This run uses the ASAP7 PDK with modified .lib files. The gates' delay, capacitance and power values were changed, so the results differ from those of the original ASAP7. The other PDK files (.lef, .gds, wire RC) are unchanged.

--- src/rtl/boot_fetch_sel_pkg.sv ---
// Shared types and constants for the boot fetch selector.
package boot_fetch_sel_pkg;

  localparam int unsigned XLEN = 32;

  localparam logic [XLEN-1:0] NOP_INSN = 32'h0000_0013;

  typedef enum logic [1:0] {
    ST_BOOT   = 2'd0,
    ST_DRAIN  = 2'd1,
    ST_RUN    = 2'd2,
    ST_REBOOT = 2'd3
  } state_e;

  typedef struct packed {
    logic [XLEN-1:0] data;
    logic            fault;
  } fetch_rsp_t;

  // Counter width able to hold 0 .. timeout-1.
  function automatic int unsigned wd_width(input int unsigned timeout);
    return (timeout > 1) ? $clog2(timeout) : 1;
  endfunction

endpackage

--- src/rtl/boot_fetch_sel_if.sv ---
// Instruction-fetch port between the core (master) and the fetch selector (slave).
interface boot_fetch_sel_if;
  import boot_fetch_sel_pkg::*;

  logic            fetch_req;
  logic [XLEN-1:0] fetch_addr;
  logic            fetch_ready;
  logic            fetch_valid;
  logic [XLEN-1:0] fetch_data;
  logic            fetch_fault;

  modport master (
    output fetch_req, fetch_addr,
    input  fetch_ready, fetch_valid, fetch_data, fetch_fault
  );

  modport slave (
    input  fetch_req, fetch_addr,
    output fetch_ready, fetch_valid, fetch_data, fetch_fault
  );

endinterface

--- src/rtl/boot_fetch_sel_watchdog.sv ---
// Boot watchdog: counts enabled cycles and flags the last allowed one.
module boot_watchdog
  import boot_fetch_sel_pkg::*;
#(
  parameter int unsigned TIMEOUT = 256
) (
  input  logic clk,
  input  logic rst,
  input  logic clr,
  input  logic en,
  output logic expire_c
);

  localparam int unsigned W = wd_width(TIMEOUT);

  logic [W-1:0] count_q;

  always_ff @(posedge clk) begin
    if (rst || clr) begin
      count_q <= '0;
    end else if (en) begin
      count_q <= count_q + W'(1);
    end
  end

  assign expire_c = en && (count_q == W'(TIMEOUT - 1));

endmodule

--- src/rtl/boot_fetch_sel.sv ---
// Routes core fetches to the start-up ROM during boot, then permanently to IMEM.
// Optional BOOT_FETCH_SEL_REBOOT_EN adds a reboot input that returns RUN to BOOT.
module boot_fetch_sel
  import boot_fetch_sel_pkg::*;
#(
  parameter int unsigned IMEM_AW      = 10,
  parameter int unsigned BOOT_TIMEOUT = 256
) (
  input  logic                clk,
  input  logic                rst,
  boot_fetch_sel_if.slave     fetch,
  output logic [XLEN-1:0]     rom_addr,
  input  logic [XLEN-1:0]     rom_data,
  input  logic                rom_done,
  output logic [IMEM_AW-1:0]  imem_addr,
  output logic                imem_en,
  input  logic [XLEN-1:0]     imem_rdata,
  output logic                boot_mode,
  output logic                boot_error
`ifdef BOOT_FETCH_SEL_REBOOT_EN
  ,
  input  logic                reboot
`endif
);

  state_e     state_q, state_d;
  logic       ready_q, ready_d;
  logic       boot_mode_q, boot_mode_d;
  logic       boot_error_q, boot_error_d;
  logic       valid_q, valid_d;
  logic       imem_sel_q, imem_sel_d;
  fetch_rsp_t rsp_q, rsp_d;

  logic accept_c;
  logic addr_bad_c;
  logic wd_expire_c;
  logic reboot_c;

`ifdef BOOT_FETCH_SEL_REBOOT_EN
  assign reboot_c = reboot;
`else
  assign reboot_c = 1'b0;
`endif

  assign accept_c   = fetch.fetch_req && ready_q;
  assign addr_bad_c = (fetch.fetch_addr[1:0] != 2'b00) ||
                      ((fetch.fetch_addr >> (IMEM_AW + 2)) != '0);

  boot_watchdog #(
    .TIMEOUT (BOOT_TIMEOUT)
  ) u_watchdog (
    .clk      (clk),
    .rst      (rst),
    .clr      (state_q == ST_REBOOT),
    .en       (state_q == ST_BOOT),
    .expire_c (wd_expire_c)
  );

  // Next state, IMEM request and next registered response.
  always_comb begin
    state_d      = state_q;
    boot_error_d = boot_error_q;
    valid_d      = 1'b0;
    rsp_d        = '{data: rsp_q.data, fault: 1'b0};
    imem_sel_d   = 1'b0;
    imem_en      = 1'b0;
    imem_addr    = fetch.fetch_addr[IMEM_AW+1:2];

    case (state_q)
      ST_BOOT: begin
        if (rom_done) begin
          state_d = ST_DRAIN;
        end else if (wd_expire_c) begin
          state_d      = ST_DRAIN;
          boot_error_d = 1'b1;
        end
        if (accept_c) begin
          valid_d = 1'b1;
          rsp_d   = '{data: rom_data, fault: 1'b0};
        end
      end
      ST_DRAIN: begin
        state_d = ST_RUN;
      end
      ST_RUN: begin
        if (reboot_c) begin
          state_d = ST_REBOOT;
        end
        if (accept_c) begin
          valid_d = 1'b1;
          if (addr_bad_c) begin
            rsp_d = '{data: NOP_INSN, fault: 1'b1};
          end else begin
            imem_en    = 1'b1;
            imem_sel_d = 1'b1;
          end
        end
      end
      ST_REBOOT: begin
        state_d = ST_BOOT;
      end
      default: begin
        state_d = ST_BOOT;
      end
    endcase

    // Ready and boot_mode are registered, so they track the state being entered.
    ready_d     = (state_d == ST_BOOT) || (state_d == ST_RUN);
    boot_mode_d = (state_d != ST_RUN);
  end

  always_ff @(posedge clk) begin
    if (rst) begin
      state_q      <= ST_BOOT;
      ready_q      <= 1'b0;
      boot_mode_q  <= 1'b1;
      boot_error_q <= 1'b0;
      valid_q      <= 1'b0;
      imem_sel_q   <= 1'b0;
      rsp_q        <= '0;
    end else begin
      state_q      <= state_d;
      ready_q      <= ready_d;
      boot_mode_q  <= boot_mode_d;
      boot_error_q <= boot_error_d;
      valid_q      <= valid_d;
      imem_sel_q   <= imem_sel_d;
      rsp_q        <= rsp_d;
    end
  end

  // IMEM data arrives one cycle after imem_en, so it is muxed in rather than re-registered.
  assign fetch.fetch_ready = ready_q;
  assign fetch.fetch_valid = valid_q;
  assign fetch.fetch_data  = imem_sel_q ? imem_rdata : rsp_q.data;
  assign fetch.fetch_fault = rsp_q.fault;
  assign rom_addr          = fetch.fetch_addr;
  assign boot_mode         = boot_mode_q;
  assign boot_error        = boot_error_q;

endmodule

--- src/flat_wrapper.sv ---
// flat-port wrapper written by rule: the top's interface ports become plain ports
module boot_fetch_sel_flat import boot_fetch_sel_pkg::*;
#(
  parameter int unsigned IMEM_AW      = 10,
  parameter int unsigned BOOT_TIMEOUT = 256
)
  (clk, rst, rom_addr, rom_data, rom_done, imem_addr, imem_en, imem_rdata, boot_mode, boot_error, fetch_fetch_req, fetch_fetch_addr, fetch_fetch_ready, fetch_fetch_valid, fetch_fetch_data, fetch_fetch_fault);
  boot_fetch_sel_if fetch_i ();
  input  logic clk;
  input  logic rst;
  output logic [XLEN-1:0] rom_addr;
  input  logic [XLEN-1:0] rom_data;
  input  logic rom_done;
  output logic [IMEM_AW-1:0] imem_addr;
  output logic imem_en;
  input  logic [XLEN-1:0] imem_rdata;
  output logic boot_mode;
  output logic boot_error;
  input wire logic [$bits(fetch_i.fetch_req)-1:0] fetch_fetch_req;
  input wire logic [$bits(fetch_i.fetch_addr)-1:0] fetch_fetch_addr;
  output wire logic [$bits(fetch_i.fetch_ready)-1:0] fetch_fetch_ready;
  output wire logic [$bits(fetch_i.fetch_valid)-1:0] fetch_fetch_valid;
  output wire logic [$bits(fetch_i.fetch_data)-1:0] fetch_fetch_data;
  output wire logic [$bits(fetch_i.fetch_fault)-1:0] fetch_fetch_fault;
  assign fetch_i.fetch_req = fetch_fetch_req;
  assign fetch_i.fetch_addr = fetch_fetch_addr;
  assign fetch_fetch_ready = fetch_i.fetch_ready;
  assign fetch_fetch_valid = fetch_i.fetch_valid;
  assign fetch_fetch_data = fetch_i.fetch_data;
  assign fetch_fetch_fault = fetch_i.fetch_fault;
  boot_fetch_sel #(.IMEM_AW(IMEM_AW), .BOOT_TIMEOUT(BOOT_TIMEOUT)) u_core (.clk(clk), .rst(rst), .fetch(fetch_i), .rom_addr(rom_addr), .rom_data(rom_data), .rom_done(rom_done), .imem_addr(imem_addr), .imem_en(imem_en), .imem_rdata(imem_rdata), .boot_mode(boot_mode), .boot_error(boot_error));
endmodule
--- config.mk ---
export PLATFORM = asap7
export DESIGN_NAME = boot_fetch_sel_flat
export DESIGN_NICKNAME = d
export VERILOG_FILES = /design/src/rtl/boot_fetch_sel_pkg.sv /design/src/rtl/boot_fetch_sel_if.sv /design/src/rtl/boot_fetch_sel_watchdog.sv /design/src/rtl/boot_fetch_sel.sv /design/src/flat_wrapper.sv
export SDC_FILE = /design/constraint.sdc
export NUM_CORES = 1
export LEC_CHECK = 0
export ABC_AREA = 1
export BUFFER_PORTS_ARGS = -buffer_cell BUFx2_ASAP7_75t_R
export CAP_MARGIN = 40
export CELL_PAD_IN_SITES_DETAIL_PLACEMENT = 1
export CELL_PAD_IN_SITES_GLOBAL_PLACEMENT = 2
export CORE_ASPECT_RATIO = 0.9
export CORE_MARGIN = 1
export CORE_UTILIZATION = 28
export CORNER = TC
export CTS_CLUSTER_DIAMETER = 20
export DETAILED_ROUTE_END_ITERATION = 16
export PLACE_DENSITY_LB_ADDON = 0.1
export SYNTH_ARGS = -nofsm -noshare
export SYNTH_HDL_FRONTEND = slang
export SYNTH_SLANG_ARGS = --single-unit
export TC_NLDM_LIB_FILES = /design/modified/asap7sc7p5t_AO_RVT_TT_nldm_211120.lib /design/modified/asap7sc7p5t_INVBUF_RVT_TT_nldm_220122.lib /design/modified/asap7sc7p5t_OA_RVT_TT_nldm_211120.lib /design/modified/asap7sc7p5t_SIMPLE_RVT_TT_nldm_211120.lib /design/modified/asap7sc7p5t_SEQ_RVT_TT_nldm_220123.lib
--- constraint.sdc ---
# times in ps, capacitances in fF
create_clock -name clk -period 160 [get_ports clk]
set_input_delay 16 -clock clk [delete_from_list [all_inputs] [get_ports clk]]
set_output_delay 16 -clock clk [all_outputs]
set_load 1 [all_outputs]
--- asap7_excerpts/config.mk ---
# Excerpt of asap7/config.mk
# The design's config.mk overrides what is set with ?=.
export DONT_USE_CELLS          = *x1p*_ASAP7* *xp*_ASAP7*
export DONT_USE_CELLS          += SDF* ICG*
export MIN_ROUTING_LAYER       ?= M2
export MIN_CLK_ROUTING_LAYER   ?= M4
export MAX_ROUTING_LAYER       ?= M7
--- asap7_excerpts/tech.lef ---
# Excerpt of asap7/lef/asap7_tech_1x_201209.lef
LAYER M1
  TYPE ROUTING ;
  DIRECTION VERTICAL ;
  PITCH 0.036 ;
  WIDTH 0.018 ;
END M1
LAYER M2
  TYPE ROUTING ;
  DIRECTION HORIZONTAL ;
  WIDTH 0.018 ;
  PITCH 0.045 0.036 ;
END M2
LAYER M3
  TYPE ROUTING ;
  DIRECTION VERTICAL ;
  PITCH 0.036 ;
  WIDTH 0.018 ;
END M3
LAYER M4
  TYPE ROUTING ;
  DIRECTION HORIZONTAL ;
  PITCH 0.048 ;
  WIDTH 0.024 ;
END M4
LAYER M5
  TYPE ROUTING ;
  DIRECTION VERTICAL ;
  PITCH 0.048 ;
  WIDTH 0.024 ;
END M5
LAYER M6
  TYPE ROUTING ;
  DIRECTION HORIZONTAL ;
  PITCH 0.064 ;
  WIDTH 0.032 ;
END M6
LAYER M7
  TYPE ROUTING ;
  DIRECTION VERTICAL ;
  PITCH 0.064 ;
  WIDTH 0.032 ;
  TYPE ROUTING ;
  DIRECTION VERTICAL ;
END M7
# Excerpt of asap7/lef/asap7sc7p5t_28_R_1x_220121a.lef
SITE asap7sc7p5t
  CLASS CORE ;
  SIZE 0.054 BY 0.270 ;
END asap7sc7p5t
--- asap7_excerpts/setRC.tcl ---
# Excerpt of asap7/setRC.tcl
# Resistance in kohm and capacitance in fF, per um of wire. Final timing uses extracted values instead.
set_layer_rc -layer M2 -resistance 4.62311E-02 -capacitance 1.84542E-01
set_layer_rc -layer M3 -resistance 3.63251E-02 -capacitance 1.53955E-01
set_layer_rc -layer M4 -resistance 2.03083E-02 -capacitance 1.89434E-01
set_layer_rc -layer M5 -resistance 1.93005E-02 -capacitance 1.71593E-01
set_layer_rc -layer M6 -resistance 1.18619E-02 -capacitance 1.76146E-01
set_layer_rc -layer M7 -resistance 1.25311E-02 -capacitance 1.47030E-01
set_wire_rc -signal -resistance 3.23151E-02 -capacitance 1.73323E-01
set_wire_rc -clock -resistance 5.13971E-02 -capacitance 1.44549E-01
--- asap7_excerpts/modified/cells.lib ---
/* modified .lib (not the original values) */
/* An excerpt, not the whole library; the values are the modified ones that the flow read. Cells:
   for some kinds of gate, the type with the most instances after synthesis (run 1). Some cells of
   the worst setup path after layout (run 1) are included. Delay tables are given for some arcs of
   that path, cut to the rows and columns near its slews and loads. Where several tables fit an
   arc's edges, the slowest sets its delay; tables that set no delay on this path are left out. The
   other tables are samples, cut to their first index points. All files have the units and
   conditions of the first. Other cells, attributes and tables are omitted. */
/* /design/modified/asap7sc7p5t_AO_RVT_TT_nldm_211120.lib (modified) */
library (asap7sc7p5t_AO_RVT_TT_nldm_211120) {
  delay_model : table_lookup;
  capacitive_load_unit (1,ff);
  leakage_power_unit : "1pW";
  time_unit : "1ps";
  voltage_unit : "1V";
  nom_voltage : 0.7;
  lu_table_template (delay_template_7x7_x1) {
    variable_1 : input_net_transition;
    variable_2 : total_output_net_capacitance;
  }
  cell (AOI21x1_ASAP7_75t_R) {
    area : 0.11664;
    leakage_power () {
      value : 62.2099;
    }
    pin (Y) {
      direction : output;
      function : "(!A1 * !B) + (!A2 * !B)";
      max_capacitance : 23.04;
      timing () {
        related_pin : "A1";
        timing_sense : negative_unate;
        timing_type : combinational;
        cell_rise (delay_template_7x7_x1) {
          index_1 ("5, 10, 20");
          index_2 ("0.36, 0.72, 1.44");
          values ( \
            "6.49695, 7.71196, 10.0466", \
            "7.48865, 8.69213, 11.0407", \
            "8.96832, 10.4171, 13.027" \
          );
        }
      }
    }
    pin (A1) {
      direction : input;
      capacitance : 1.30165;
    }
    pin (A2) {
      direction : input;
      capacitance : 1.12705;
    }
    pin (B) {
      direction : input;
      capacitance : 1.32721;
    }
  }
}
/* /design/modified/asap7sc7p5t_INVBUF_RVT_TT_nldm_220122.lib (modified) */
library (asap7sc7p5t_INVBUF_RVT_TT_nldm_211120) {
  lu_table_template (delay_template_7x7_x1) {
    variable_1 : input_net_transition;
    variable_2 : total_output_net_capacitance;
  }
  power_lut_template (power_template_7x7_x1) {
    variable_1 : input_transition_time;
    variable_2 : total_output_net_capacitance;
  }
  cell (BUFx12f_ASAP7_75t_R) {
    area : 0.26244;
    pin (Y) {
      direction : output;
      function : "A";
      max_capacitance : 368.64;
      timing () {
        related_pin : "A";
        timing_sense : positive_unate;
        timing_type : combinational;
        cell_fall (delay_template_7x7_x1) {
          index_1 ("10, 20");
          index_2 ("5.76, 11.52, 23.04");
          values ( \
            "13.0474, 14.7516, 17.6006", \
            "15.5682, 17.2661, 20.0954" \
          );
        }
      }
    }
    pin (A) {
      direction : input;
      capacitance : 2.27259;
    }
  }
  cell (BUFx2_ASAP7_75t_R) {
    area : 0.0729;
    leakage_power () {
      value : 96.8625;
    }
    pin (Y) {
      direction : output;
      function : "A";
      max_capacitance : 92.16;
      internal_power () {
        related_pin : "A";
        rise_power (power_template_7x7_x1) {
          index_1 ("5, 10");
          index_2 ("1.44, 2.88, 5.76");
          values ( \
            "0.145986, 0.152967, 0.159272", \
            "0.142924, 0.149326, 0.156465" \
          );
        }
      }
    }
    pin (A) {
      direction : input;
      capacitance : 0.518251;
    }
  }
  cell (BUFx6f_ASAP7_75t_R) {
    area : 0.1458;
    pin (Y) {
      direction : output;
      function : "A";
      max_capacitance : 184.32;
      timing () {
        related_pin : "A";
        timing_sense : positive_unate;
        timing_type : combinational;
        cell_fall (delay_template_7x7_x1) {
          index_1 ("5, 10, 20");
          index_2 ("5.76, 11.52, 23.04");
          values ( \
            "13.0351, 15.7422, 20.5742", \
            "14.3541, 17.0666, 21.9061", \
            "16.9048, 19.6176, 24.4456" \
          );
        }
      }
    }
    pin (A) {
      direction : input;
      capacitance : 1.16678;
    }
  }
  cell (INVx1_ASAP7_75t_R) {
    area : 0.04374;
    leakage_power () {
      value : 21.4867;
    }
    pin (Y) {
      direction : output;
      function : "!A";
      max_capacitance : 46.08;
      timing () {
        related_pin : "A";
        timing_sense : negative_unate;
        timing_type : combinational;
        cell_rise (delay_template_7x7_x1) {
          index_1 ("5, 10, 20");
          index_2 ("0.72, 1.44");
          values ( \
            "4.28243, 6.10158", \
            "5.3936, 7.20186", \
            "7.18778, 9.46653" \
          );
        }
      }
    }
    pin (A) {
      direction : input;
      capacitance : 0.849301;
    }
  }
}
/* /design/modified/asap7sc7p5t_OA_RVT_TT_nldm_211120.lib (modified) */
library (asap7sc7p5t_OA_RVT_TT_nldm_211120) {
  lu_table_template (delay_template_7x7_x1) {
    variable_1 : input_net_transition;
    variable_2 : total_output_net_capacitance;
  }
  cell (OA21x2_ASAP7_75t_R) {
    area : 0.10206;
    leakage_power () {
      value : 85.3546;
    }
    pin (Y) {
      direction : output;
      function : "(A1 * B) + (A2 * B)";
      max_capacitance : 92.16;
      timing () {
        related_pin : "B";
        timing_sense : positive_unate;
        timing_type : combinational;
        when : "(A1 * !A2)";
        cell_rise (delay_template_7x7_x1) {
          index_1 ("10, 20, 40");
          index_2 ("1.44, 2.88, 5.76");
          values ( \
            "14.4545, 16.7703, 20.7979", \
            "15.8964, 18.2086, 22.2289", \
            "18.456, 20.7962, 24.8517" \
          );
        }
      }
    }
    pin (A1) {
      direction : input;
      capacitance : 0.704449;
    }
    pin (A2) {
      direction : input;
      capacitance : 0.742812;
    }
    pin (B) {
      direction : input;
      capacitance : 0.727271;
    }
  }
}
/* /design/modified/asap7sc7p5t_SIMPLE_RVT_TT_nldm_211120.lib (modified) */
library (asap7sc7p5t_SIMPLE_RVT_TT_nldm_211120) {
  lu_table_template (delay_template_7x7_x1) {
    variable_1 : input_net_transition;
    variable_2 : total_output_net_capacitance;
  }
  power_lut_template (power_template_7x7_x1) {
    variable_1 : input_transition_time;
    variable_2 : total_output_net_capacitance;
  }
  cell (AND3x1_ASAP7_75t_R) {
    area : 0.08748;
    leakage_power () {
      value : 59.4484;
    }
    pin (Y) {
      direction : output;
      function : "(A * B * C)";
      max_capacitance : 46.08;
      timing () {
        related_pin : "A";
        timing_sense : positive_unate;
        timing_type : combinational;
        cell_rise (delay_template_7x7_x1) {
          index_1 ("5, 10, 20");
          index_2 ("0.72, 1.44, 2.88");
          values ( \
            "15.3322, 17.9799, 22.5079", \
            "16.2393, 18.9201, 23.3961", \
            "18.2456, 20.8493, 25.3694" \
          );
        }
      }
    }
    pin (A) {
      direction : input;
      capacitance : 0.613345;
    }
    pin (B) {
      direction : input;
      capacitance : 0.575136;
    }
    pin (C) {
      direction : input;
      capacitance : 0.574382;
    }
  }
  cell (NAND2x1_ASAP7_75t_R) {
    area : 0.08748;
    leakage_power () {
      value : 40.1436;
    }
    pin (Y) {
      direction : output;
      function : "(!A) + (!B)";
      max_capacitance : 46.08;
      timing () {
        related_pin : "B";
        timing_sense : negative_unate;
        timing_type : combinational;
        cell_rise (delay_template_7x7_x1) {
          index_1 ("10, 20, 40");
          index_2 ("0.72, 1.44");
          values ( \
            "6.0972, 7.90116", \
            "7.98504, 10.0679", \
            "10.6655, 13.5074" \
          );
        }
      }
    }
    pin (A) {
      direction : input;
      capacitance : 1.04959;
    }
    pin (B) {
      direction : input;
      capacitance : 1.04975;
    }
  }
  cell (NOR2x2_ASAP7_75t_R) {
    area : 0.1458;
    leakage_power () {
      value : 73.8567;
    }
    pin (Y) {
      direction : output;
      function : "(!A * !B)";
      max_capacitance : 92.16;
      timing () {
        related_pin : "A";
        timing_sense : negative_unate;
        timing_type : combinational;
        cell_rise (delay_template_7x7_x1) {
          index_1 ("5, 10");
          index_2 ("1.44, 2.88");
          values ( \
            "5.46634, 7.14287", \
            "6.3405, 8.0279" \
          );
        }
      }
      internal_power () {
        related_pin : "B";
        rise_power (power_template_7x7_x1) {
          index_1 ("5, 10");
          index_2 ("1.44, 2.88, 5.76");
          values ( \
            "0.437161, 0.442967, 0.450348", \
            "0.426748, 0.437003, 0.446469" \
          );
        }
      }
    }
    pin (A) {
      direction : input;
      capacitance : 1.93079;
    }
    pin (B) {
      direction : input;
      capacitance : 2.05083;
    }
  }
  cell (OR4x1_ASAP7_75t_R) {
    area : 0.10206;
    leakage_power () {
      value : 40.8604;
    }
    pin (Y) {
      direction : output;
      function : "(A) + (B) + (C) + (D)";
      max_capacitance : 46.08;
      timing () {
        related_pin : "A";
        timing_sense : positive_unate;
        timing_type : combinational;
        cell_rise (delay_template_7x7_x1) {
          index_1 ("5, 10");
          index_2 ("0.72, 1.44, 2.88");
          values ( \
            "7.42307, 9.10921, 12.3119", \
            "8.35527, 10.0334, 13.2391" \
          );
        }
      }
    }
    pin (A) {
      direction : input;
      capacitance : 0.691563;
    }
    pin (B) {
      direction : input;
      capacitance : 0.640152;
    }
    pin (C) {
      direction : input;
      capacitance : 0.635421;
    }
    pin (D) {
      direction : input;
      capacitance : 0.657989;
    }
  }
}
/* /design/modified/asap7sc7p5t_SEQ_RVT_TT_nldm_220123.lib (modified) */
library (asap7sc7p5t_SEQ_RVT_TT_nldm_220123) {
  lu_table_template (delay_template_7x7) {
    variable_1 : input_net_transition;
    variable_2 : total_output_net_capacitance;
  }
  power_lut_template (passive_power_template_7x1) {
    variable_1 : input_transition_time;
  }
  cell (DFFHQNx1_ASAP7_75t_R) {
    area : 0.2916;
    leakage_power () {
      value : 114.868;
    }
    pin (QN) {
      direction : output;
      function : "IQN";
      max_capacitance : 46.08;
    }
    pin (CLK) {
      direction : input;
      capacitance : 0.607662;
      internal_power () {
        when : "(!D * !QN)";
        fall_power (passive_power_template_7x1) {
          index_1 ("5, 10");
          values ( \
            "0.470546, 0.467732" \
          );
        }
      }
    }
    pin (D) {
      direction : input;
      capacitance : 0.715292;
    }
    ff (IQN,IQNN) {
      clocked_on : "CLK";
      next_state : "!D";
    }
  }
  cell (DFFHQNx2_ASAP7_75t_R) {
    area : 0.30618;
    pin (QN) {
      direction : output;
      function : "IQN";
      max_capacitance : 92.16;
      timing () {
        related_pin : "CLK";
        timing_sense : non_unate;
        timing_type : rising_edge;
        cell_fall (delay_template_7x7) {
          index_1 ("10, 20, 40");
          index_2 ("1.44, 2.88");
          values ( \
            "44.0329, 48.5557", \
            "46.5152, 51.0388", \
            "50.7643, 55.2829" \
          );
        }
      }
    }
    pin (CLK) {
      direction : input;
      capacitance : 0.60782;
    }
    pin (D) {
      direction : input;
      capacitance : 0.715557;
    }
    ff (IQN,IQNN) {
      clocked_on : "CLK";
      next_state : "!D";
    }
  }
}
# results with the modified .lib
Use of the excerpt's cells after synthesis (run 1)
{"cell_type": "BUFx2", "n": 57, "total_area_um2": 4.155}
{"cell_type": "DFFHQNx1", "n": 48, "total_area_um2": 13.997}
{"cell_type": "NAND2x1", "n": 47, "total_area_um2": 4.112}
{"cell_type": "NOR2x2", "n": 35, "total_area_um2": 5.103}
{"cell_type": "AND3x1", "n": 35, "total_area_um2": 3.062}
{"cell_type": "OA21x2", "n": 34, "total_area_um2": 3.470}
{"cell_type": "INVx1", "n": 21, "total_area_um2": 0.919}
{"cell_type": "BUFx6f", "n": 7, "total_area_um2": 1.021}
{"cell_type": "AOI21x1", "n": 3, "total_area_um2": 0.350}
{"cell_type": "OR4x1", "n": 2, "total_area_um2": 0.204}
{"cell_type": "other types (15)", "n": 104, "total_area_um2": 12.306}
{"cell_type": "total", "n": 393, "total_area_um2": 48.697}

Worst setup path after layout (run 1), arc by arc
Loads are pin plus wire capacitance. Wire resistance can move a delay away from a plain table lookup.
{"block": "layout_path_start", "path_kind": "reg-to-output", "launch_clk_at_ps": 43.8}
{"cell_type": "DFFHQNx2", "pins": "CLK -> QN", "edge_in_out": "rise -> fall", "wire_delay_in_ps": 0.0, "input_transition_ps": 23.9, "fanout": 1, "load_fF": 1.19, "arc_delay_ps": 46.5, "out_arrival_ps": 90.4}
{"cell_type": "BUFx6f", "pins": "A -> Y", "edge_in_out": "fall -> fall", "wire_delay_in_ps": 0.1, "input_transition_ps": 16.6, "fanout": 7, "load_fF": 12.43, "arc_delay_ps": 18.6, "out_arrival_ps": 109.1}
{"cell_type": "BUFx12f", "pins": "A -> Y", "edge_in_out": "fall -> fall", "wire_delay_in_ps": 0.9, "input_transition_ps": 14.7, "fanout": 6, "load_fF": 11.76, "arc_delay_ps": 14.5, "out_arrival_ps": 124.5}
{"cell_type": "NAND2x1", "pins": "B -> Y", "edge_in_out": "fall -> rise", "wire_delay_in_ps": 3.4, "input_transition_ps": 14.4, "fanout": 1, "load_fF": 1.08, "arc_delay_ps": 7.9, "out_arrival_ps": 135.8}
{"cell_type": "OA21x2", "pins": "B -> Y", "edge_in_out": "rise -> rise", "wire_delay_in_ps": 0.1, "input_transition_ps": 11.5, "fanout": 1, "load_fF": 0.55, "arc_delay_ps": 13.2, "out_arrival_ps": 149.1}
{"cell_type": "BUFx2", "pins": "A -> Y", "edge_in_out": "rise -> rise", "wire_delay_in_ps": 0.0, "input_transition_ps": 5.3, "fanout": 1, "load_fF": 1.23, "arc_delay_ps": 12.0, "out_arrival_ps": 161.2}
{"block": "layout_path_end", "arrival_ps": 161.3, "t_required_ps": 144.0, "setup_slack_ps": -17.3}

# results with the modified .lib
==> results.py, run 1 <==
metrics = {
    "outcome": {
        "status": "finished with violations",
        "violations": "negative setup slack",
    },
    "power_and_ir_drop": {
        "net-switching-power_w": 0.000316,
        "combPwrFrac_pct": 36.6,
        "p_per_area_nw_per_um2": 13200,
        "clockPowerShare_pct": 24.1,
        "p_leak_nw": 35.6,
        "p_sw_share_pct": 37.3,
        "ir_drop_uv": 4050,
        "pwr-share-seq_pct": 39.4,
        "power.internal_w": 0.000533,
    },
    "clock_network": {
        "clk_latency_ps": 45,
        "numCtsBuffers": 5,
        "cts.sink_count": 48,
        "cts_htree_levels": 2,
        "path_clk_slew_ps": 25,
        "cts_max_path_buffers": 2,
        "root_buffer": "BUFx4",
        "cts_tree": "built",
    },
    "timing": {
        "hold_violations": 0,
        "final.setup_skew_ps": 3.78,
        "fin_crit_sh_pct": 111,
        "rsz0062_at_grt": "yes",
        "relSlewSlack_pct": 82.5,
        "setup_ws_ps": -17.3,
        "worstMarginPinSlew_ps": 56.0,
        "fin_crit_ps": 177,
        "fmax_ghz": 5.64,
        "drv_slew": 0,
        "whs_ps": 1.93,
        "finalSetupViolCount": 32,
        "setup_tns_ps": -499,
    },
    "cells_and_area": {
        "drive_above_1_share_pct": 62.8,
        "fin_nets": 645,
        "diodes": 0,
        "post-route-util_pct": 37.4,
        "area_delta_synth_final_pct": 32.0,
        "final_cells": 638,
    },
    "critical_path": {
        "endpoint_kind": "output port",
        "start_kind": "flip-flop",
        "critPathSlowestCell": "DFFHQNx2",
        "critical_path_arrival_ps": 161,
        "crit_buf_inv": 3,
        "rrSetupSlack_ps": 0.9,
        "required_ps": 144,
        "crit_fanout": 7,
        "critical_path.top_delay_family": "flip-flops",
        "crit_chain": "BUFx6f > BUFx12f > NAND2x1 > OA21x2 > BUFx2",
        "crit_type": "reg -> out",
        "slowest_delay_ps": 47,
    },
    "flow_run": {
        "maxCapViolCount": 0,
    },
    "detailed_routing": {
        "dr.pass1.iters": 2,
        "via_per_inst": 5.66,
        "drc": 0,
        "drt_iter0_drc": 23,
        "num_vias": 3609,
        "ant_nets": 0,
        "drt-total-wl_mm": 1.16,
        "routedWlPerCell_um": 1.81,
    },
    "logic_synthesis": {
        "postSynthCellCount": 393,
        "synth.distinct_cells": 25,
        "synth.avg_cell_area_um2": 0.124,
        "yosys_warnings": 1,
        "synth.ff_latch_count": 48,
        "synth_fp_nets": 493,
        "ys_seq_area_share_pct": 28.7,
        "syn_area_um2": 48.7,
    },
    "floorplan": {
        "die_h_um": 14.5,
        "rows": 46,
        "io_pins": 180,
        "dieArea_um2": 231,
        "die_w_um": 15.9,
        "core_region_area_um2": 172,
        "start_util_pct": 28.4,
    },
    "global_routing": {
        "grt_max_degree": 30,
        "grtUsageTotal_pct": 6.24,
        "grt_pass1_vias": 3945,
        "grt_pass1_wl_mm": 1.82,
        "grt.overflow.total": 0,
    },
    "place": {
        "place.gp.congestion": 0.552,
        "hpwlAfterDp_um": 873,
        "dp_cells": 581,
        "io_buffers": 149,
    },
    "hold_path": {
        "hold_class": "in -> reg",
    },
}
[layout make-up]
type | count | area, um^2
fillers | 1115 | 107
repair buffers | 210 | 16.8
clock inverters | 3 | 0.219
inverters | 24 | 1.11
flip-flops and latches | 48 | 14.0
clock buffers | 5 | 0.510
multi-input cells | 256 | 28.9
well taps | 92 | 2.68
[cell usage in the layout (no fill, tap or decap), types with 3 or more instances in the layout]
master and count:
NOR2x1 20, BUFx4 5, BUFx3 18, OA21x2 34, INVx1 21, OAI21x1 33
AND2x2 3, AOI21x1 3, NOR2x2 36, NAND2x1 38, INVx2 4, AND3x1 35
AND2x4 29, NAND2x2 12, BUFx6f 8, DFFHQNx1 46, BUFx2 179
[per-layer routing]
layer | global-route usage, % | share of wire, % | wire length, um | up-vias
M7 | 0 | 0 | 0 | -
M6 | 0.0567 | 0 | 0 | 0
M5 | 2.12 | 4.8 | 56 | 6
M4 | 3.74 | 11 | 127 | 82
M3 | 11.4 | 43 | 500 | 188
M2 | 13.4 | 41 | 471 | 1819
M1 | - | - | - | 1514
[worst reg2reg max path: cells and delay by family, from the launching register on]
kind                   cells  stage delay, ps
flip-flops                 1              44
buffers and inverters      3              46
AO/OA/AOI/OAI              1              11
AND/OR/NAND/NOR            4              48
[power groups by stage]
stage	clock network (W)	registers [W]	logic, W
floorplan	0	0.000344	0.000233
global placement	0	0.000346	0.000289
global route	0.000223	0.000336	0.000326
CTS	0.000212	0.000333	0.000310
detailed placement	0	0.000346	0.000291
finish	0.000204	0.000334	0.000310
[through the flow]
stage / cell area (um^2) / power [W] / setup slack, ps
floorplan: 48.7 / 0.000577 / 19.9
global placement: 58.3 / 0.000635 / 10.0
detailed placement: 58.3 / 0.000637 / 6.00
CTS: 63.2 / 0.000855 / -18.7
global route: 64.3 / 0.000885 / -23.3
finish: 64.3 / 0.000849 / -17.3
[state kept, by name, indices dropped and copies added (netlist names)]
register                   count
u_core.fetch.fetch_fault       1
u_core.fetch.fetch_ready       1
u_core.rsp_q                  32
u_core.boot_mode               1
u_core.fetch.fetch_valid       1
u_core.state_q                 2
u_core.u_watchdog.count_q      8
u_core.boot_error              1
u_core.imem_sel_q              1
[Yosys cell counts]
master,instances,share of area [%]
AND3x1,35,6.3
AOI21x1,3,0.72
INVx2,2,0.24
AND2x2,3,0.54
INVx1,21,1.9
AND4x1,1,0.21
INVx3,1,0.15
NAND3x2,1,0.60
BUFx2,57,8.5
AND2x4,29,8.7
OR4x1,2,0.42
OR2x2,2,0.36
BUFx3,1,0.18
OAI21x1,33,7.9
NAND2x1,47,8.4
NAND2x2,3,0.90
NOR2x1,21,3.8
NOR2x2,35,10
BUFx6f,7,2.1
OA211x2,2,0.48
OA21x2,34,7.1
NOR3x1,2,0.66
AO21x1,2,0.36
DFFHQNx1,48,29
AND4x2,1,0.24
[what timing repair did]
action	4_1_cts	5_1_grt
pin swaps	2	2
setup buffers	5	2
cloned	3	1
hold endpoints to repair	36	0
endpoints found under the setup margin	33	33
resized for setup	18	22
hold buffers	38	0
[kinds of logic (layout without fill, tap and decap cells)]
kind of cell	Yosys count	count (layout)	share of synthesized area [%]
compound gates	74	74	16.6
buf+inv	89	242	13.1
flops	48	48	28.7
simple gates	182	182	41.6
[worst paths after layout]
| path | start | end | cells past startpoint |
|---|---|---|---|
| worst max-delay path | u_core.imem_sel_q | fetch_fetch_data[26] | 5 |
| worst min-delay path | rst | u_core.rsp_q[1] | 4 |
| worst max register to register | u_core.fetch.fetch_ready | u_core.rsp_q[28] | 8 |
| worst min register to register | u_core.rsp_q[5] | u_core.rsp_q[5] | 1 |
Power figures use the tool's default switching activity.
==> run 2, diff against run 1 <==
--- a/config.mk
+++ b/config.mk
@@ -12,11 +12,12 @@
 export CELL_PAD_IN_SITES_GLOBAL_PLACEMENT = 2
 export CORE_ASPECT_RATIO = 0.9
 export CORE_MARGIN = 1
-export CORE_UTILIZATION = 28
+export CORE_UTILIZATION = 31
 export CORNER = TC
 export CTS_CLUSTER_DIAMETER = 20
 export DETAILED_ROUTE_END_ITERATION = 16
 export PLACE_DENSITY_LB_ADDON = 0.1
+export SKIP_CTS_REPAIR_TIMING = 1
 export SYNTH_ARGS = -nofsm -noshare
 export SYNTH_HDL_FRONTEND = slang
 export SYNTH_SLANG_ARGS = --single-unit
==> constraint.sdc (replaced) <==
# times in ps, capacitances in fF
create_clock -name clk -period 230 [get_ports clk]
set_input_delay 23 -clock clk [delete_from_list [all_inputs] [get_ports clk]]
set_output_delay 23 -clock clk [all_outputs]
set_load 1 [all_outputs]
# results with the modified .lib
==> results.py, run 2 (synthesis results as in run 1) <==
metrics = {
    "flow_run": {
        "maxCapViolCount": 0,
    },
    "clock_network": {
        "cts_tree": "built",
        "cts_max_path_buffers": 2,
        "path_clk_slew_ps": 23,
        "numCtsBuffers": 5,
        "cts.sink_count": 48,
        "clk_latency_ps": 43,
        "cts_htree_levels": 2,
        "root_buffer": "BUFx4",
    },
    "cells_and_area": {
        "fillers": 968,
        "largest_register": "u_core.rsp_q",
        "reg_top3": "u_core.rsp_q: 32 flops, u_core.u_watchdog.count_q: 8 flops, u_core.state_q: 2 flops",
        "post-route-util_pct": 38.8,
        "mostFrequentLayoutCell": "BUFx2",
        "final_cell_mix": "BUFx2, NAND2x1, DFFHQNx1",
        "area_delta_synth_final_pct": 21.8,
        "diodes": 0,
        "multiInputGateArea_um2": 28.3,
        "largest_register_ffs": 32,
        "register_area_um2": 14.0,
        "drive_above_1_share_pct": 57.2,
        "fin_nets": 600,
    },
    "detailed_routing": {
        "ant_nets": 0,
        "dr.pass1.iters": 2,
        "drt-total-wl_mm": 1.05,
        "drc": 0,
        "routedWlPerCell_um": 1.79,
        "via_per_inst": 5.75,
        "num_vias": 3368,
        "drt_iter0_drc": 38,
    },
    "global_routing": {
        "grt.overflow.total": 0,
        "grtUsageTotal_pct": 6.12,
        "grt_max_degree": 61,
        "grt_pass1_wl_mm": 1.65,
        "grt_pass1_vias": 3523,
    },
    "timing": {
        "finalSetupViolCount": 0,
        "drv_slew": 0,
        "fmax_ghz": 4.74,
        "setup_tns_ps": 0,
        "hold_violations": 0,
        "fin_crit_sh_pct": 91.8,
        "relSlewSlack_pct": 73.1,
        "worstMarginPinSlew_ps": 86.2,
        "final.setup_skew_ps": 2.52,
        "fin_crit_ps": 211,
        "rsz0062_at_grt": "no",
    },
    "floorplan": {
        "rows": 43,
        "die_w_um": 15.2,
        "start_util_pct": 31.8,
        "io_pins": 180,
        "core_region_area_um2": 153,
        "die_h_um": 13.9,
        "dieArea_um2": 211,
    },
    "critical_path": {
        "crit_chain": "BUFx6f > NAND2x1 > OA21x2 > BUFx2",
        "critPathSlowestCell": "DFFHQNx2",
        "start_kind": "flip-flop",
        "crit_fanout": 30,
        "crit_type": "reg -> out",
        "slowest_delay_ps": 71,
        "critical_path_arrival_ps": 188,
        "required_ps": 207,
        "endpoint_kind": "output port",
    },
    "power_and_ir_drop": {
        "p_leak_nw": 30.1,
        "ir_drop_uv": 3140,
        "p_per_area_nw_per_um2": 9960,
    },
    "outcome": {
        "status": "completed",
    },
    "place": {
        "hpwlAfterDp_um": 833,
        "io_buffers": 149,
        "place.gp.congestion": 0.542,
    },
    "hold_path": {
        "hold_class": "in -> reg",
    },
}
-- run 2: cell types whose count changed in the layout (fill, tap and decap cells not counted), sizes merged --
| cell | delta |
|---|---|
| BUF | -43 |
| INV | -3 |
-- run 2: power breakdown --
part / switching (W) / leakage (nW) / internal [W]
combinational: 0.0000962 / 23.9 / 0.000103
sequential: 0.0000143 / 5.37 / 0.000219
clock: 0.0000942 / 0.860 / 0.0000642
-- run 2: critical path: cells and delay by family (launching register included) --
kind	cells	cell delay, ps
DFF	1	71
buffers and inverters	2	43
AOI/OAI and AO/OA	1	13
and+or+nand+nor	1	10
-- run 2: worst paths after layout --
kind                     start                   to  slack [ps]  cells past startpoint
max          u_core.imem_sel_q  fetch_fetch_data[3]          19                      4
min               rom_data[18]     u_core.rsp_q[19]           3                      4
max reg2reg  u_core.state_q[0]     u_core.rsp_q[16]          58                      6
min reg2reg    u_core.rsp_q[5]      u_core.rsp_q[5]          43                      1
-- run 2: cell type report --
| class | instances | area share (%) |
|---|---|---|
| Timing Repair Buffer | 165 | 21.0 |
| Multi-Input combinational cell | 256 | 47.8 |
| Tap cell | 86 | 4.23 |
| Sequential cell | 48 | 23.6 |
| Clock buffer | 7 | 1.55 |
| Inverter | 24 | 1.87 |
-- run 2: metrics by stage --
step | cell area [um^2] | worst slack [ps] | total power [W] | hold slack [ps] | std cells
5_1_grt | 59.3 | 9.81 | 0.000615 | 0.202 | 586
4_1_cts | 58.7 | 18.5 | 0.000597 | -12.2 | 578
3_3_place_gp | 57.8 | 68.9 | 0.000440 | 36.8 | 571
2_1_floorplan | 48.7 | 89.9 | 0.000401 | 19.4 | 393
6_report | 59.3 | 18.9 | 0.000591 | 2.61 | 586
3_5_place_dp | 57.8 | 68.6 | 0.000441 | 37.0 | 571
-- run 2: metal layers --
metal,vias up,routed length [um],global-route usage [%]
M3,182,411,9.93
M2,1667,425,13.2
M6,0,0,0.0601
M1,1423,-,-
M5,6,74,3.26
M4,90,136,4.18
M7,-,0,0
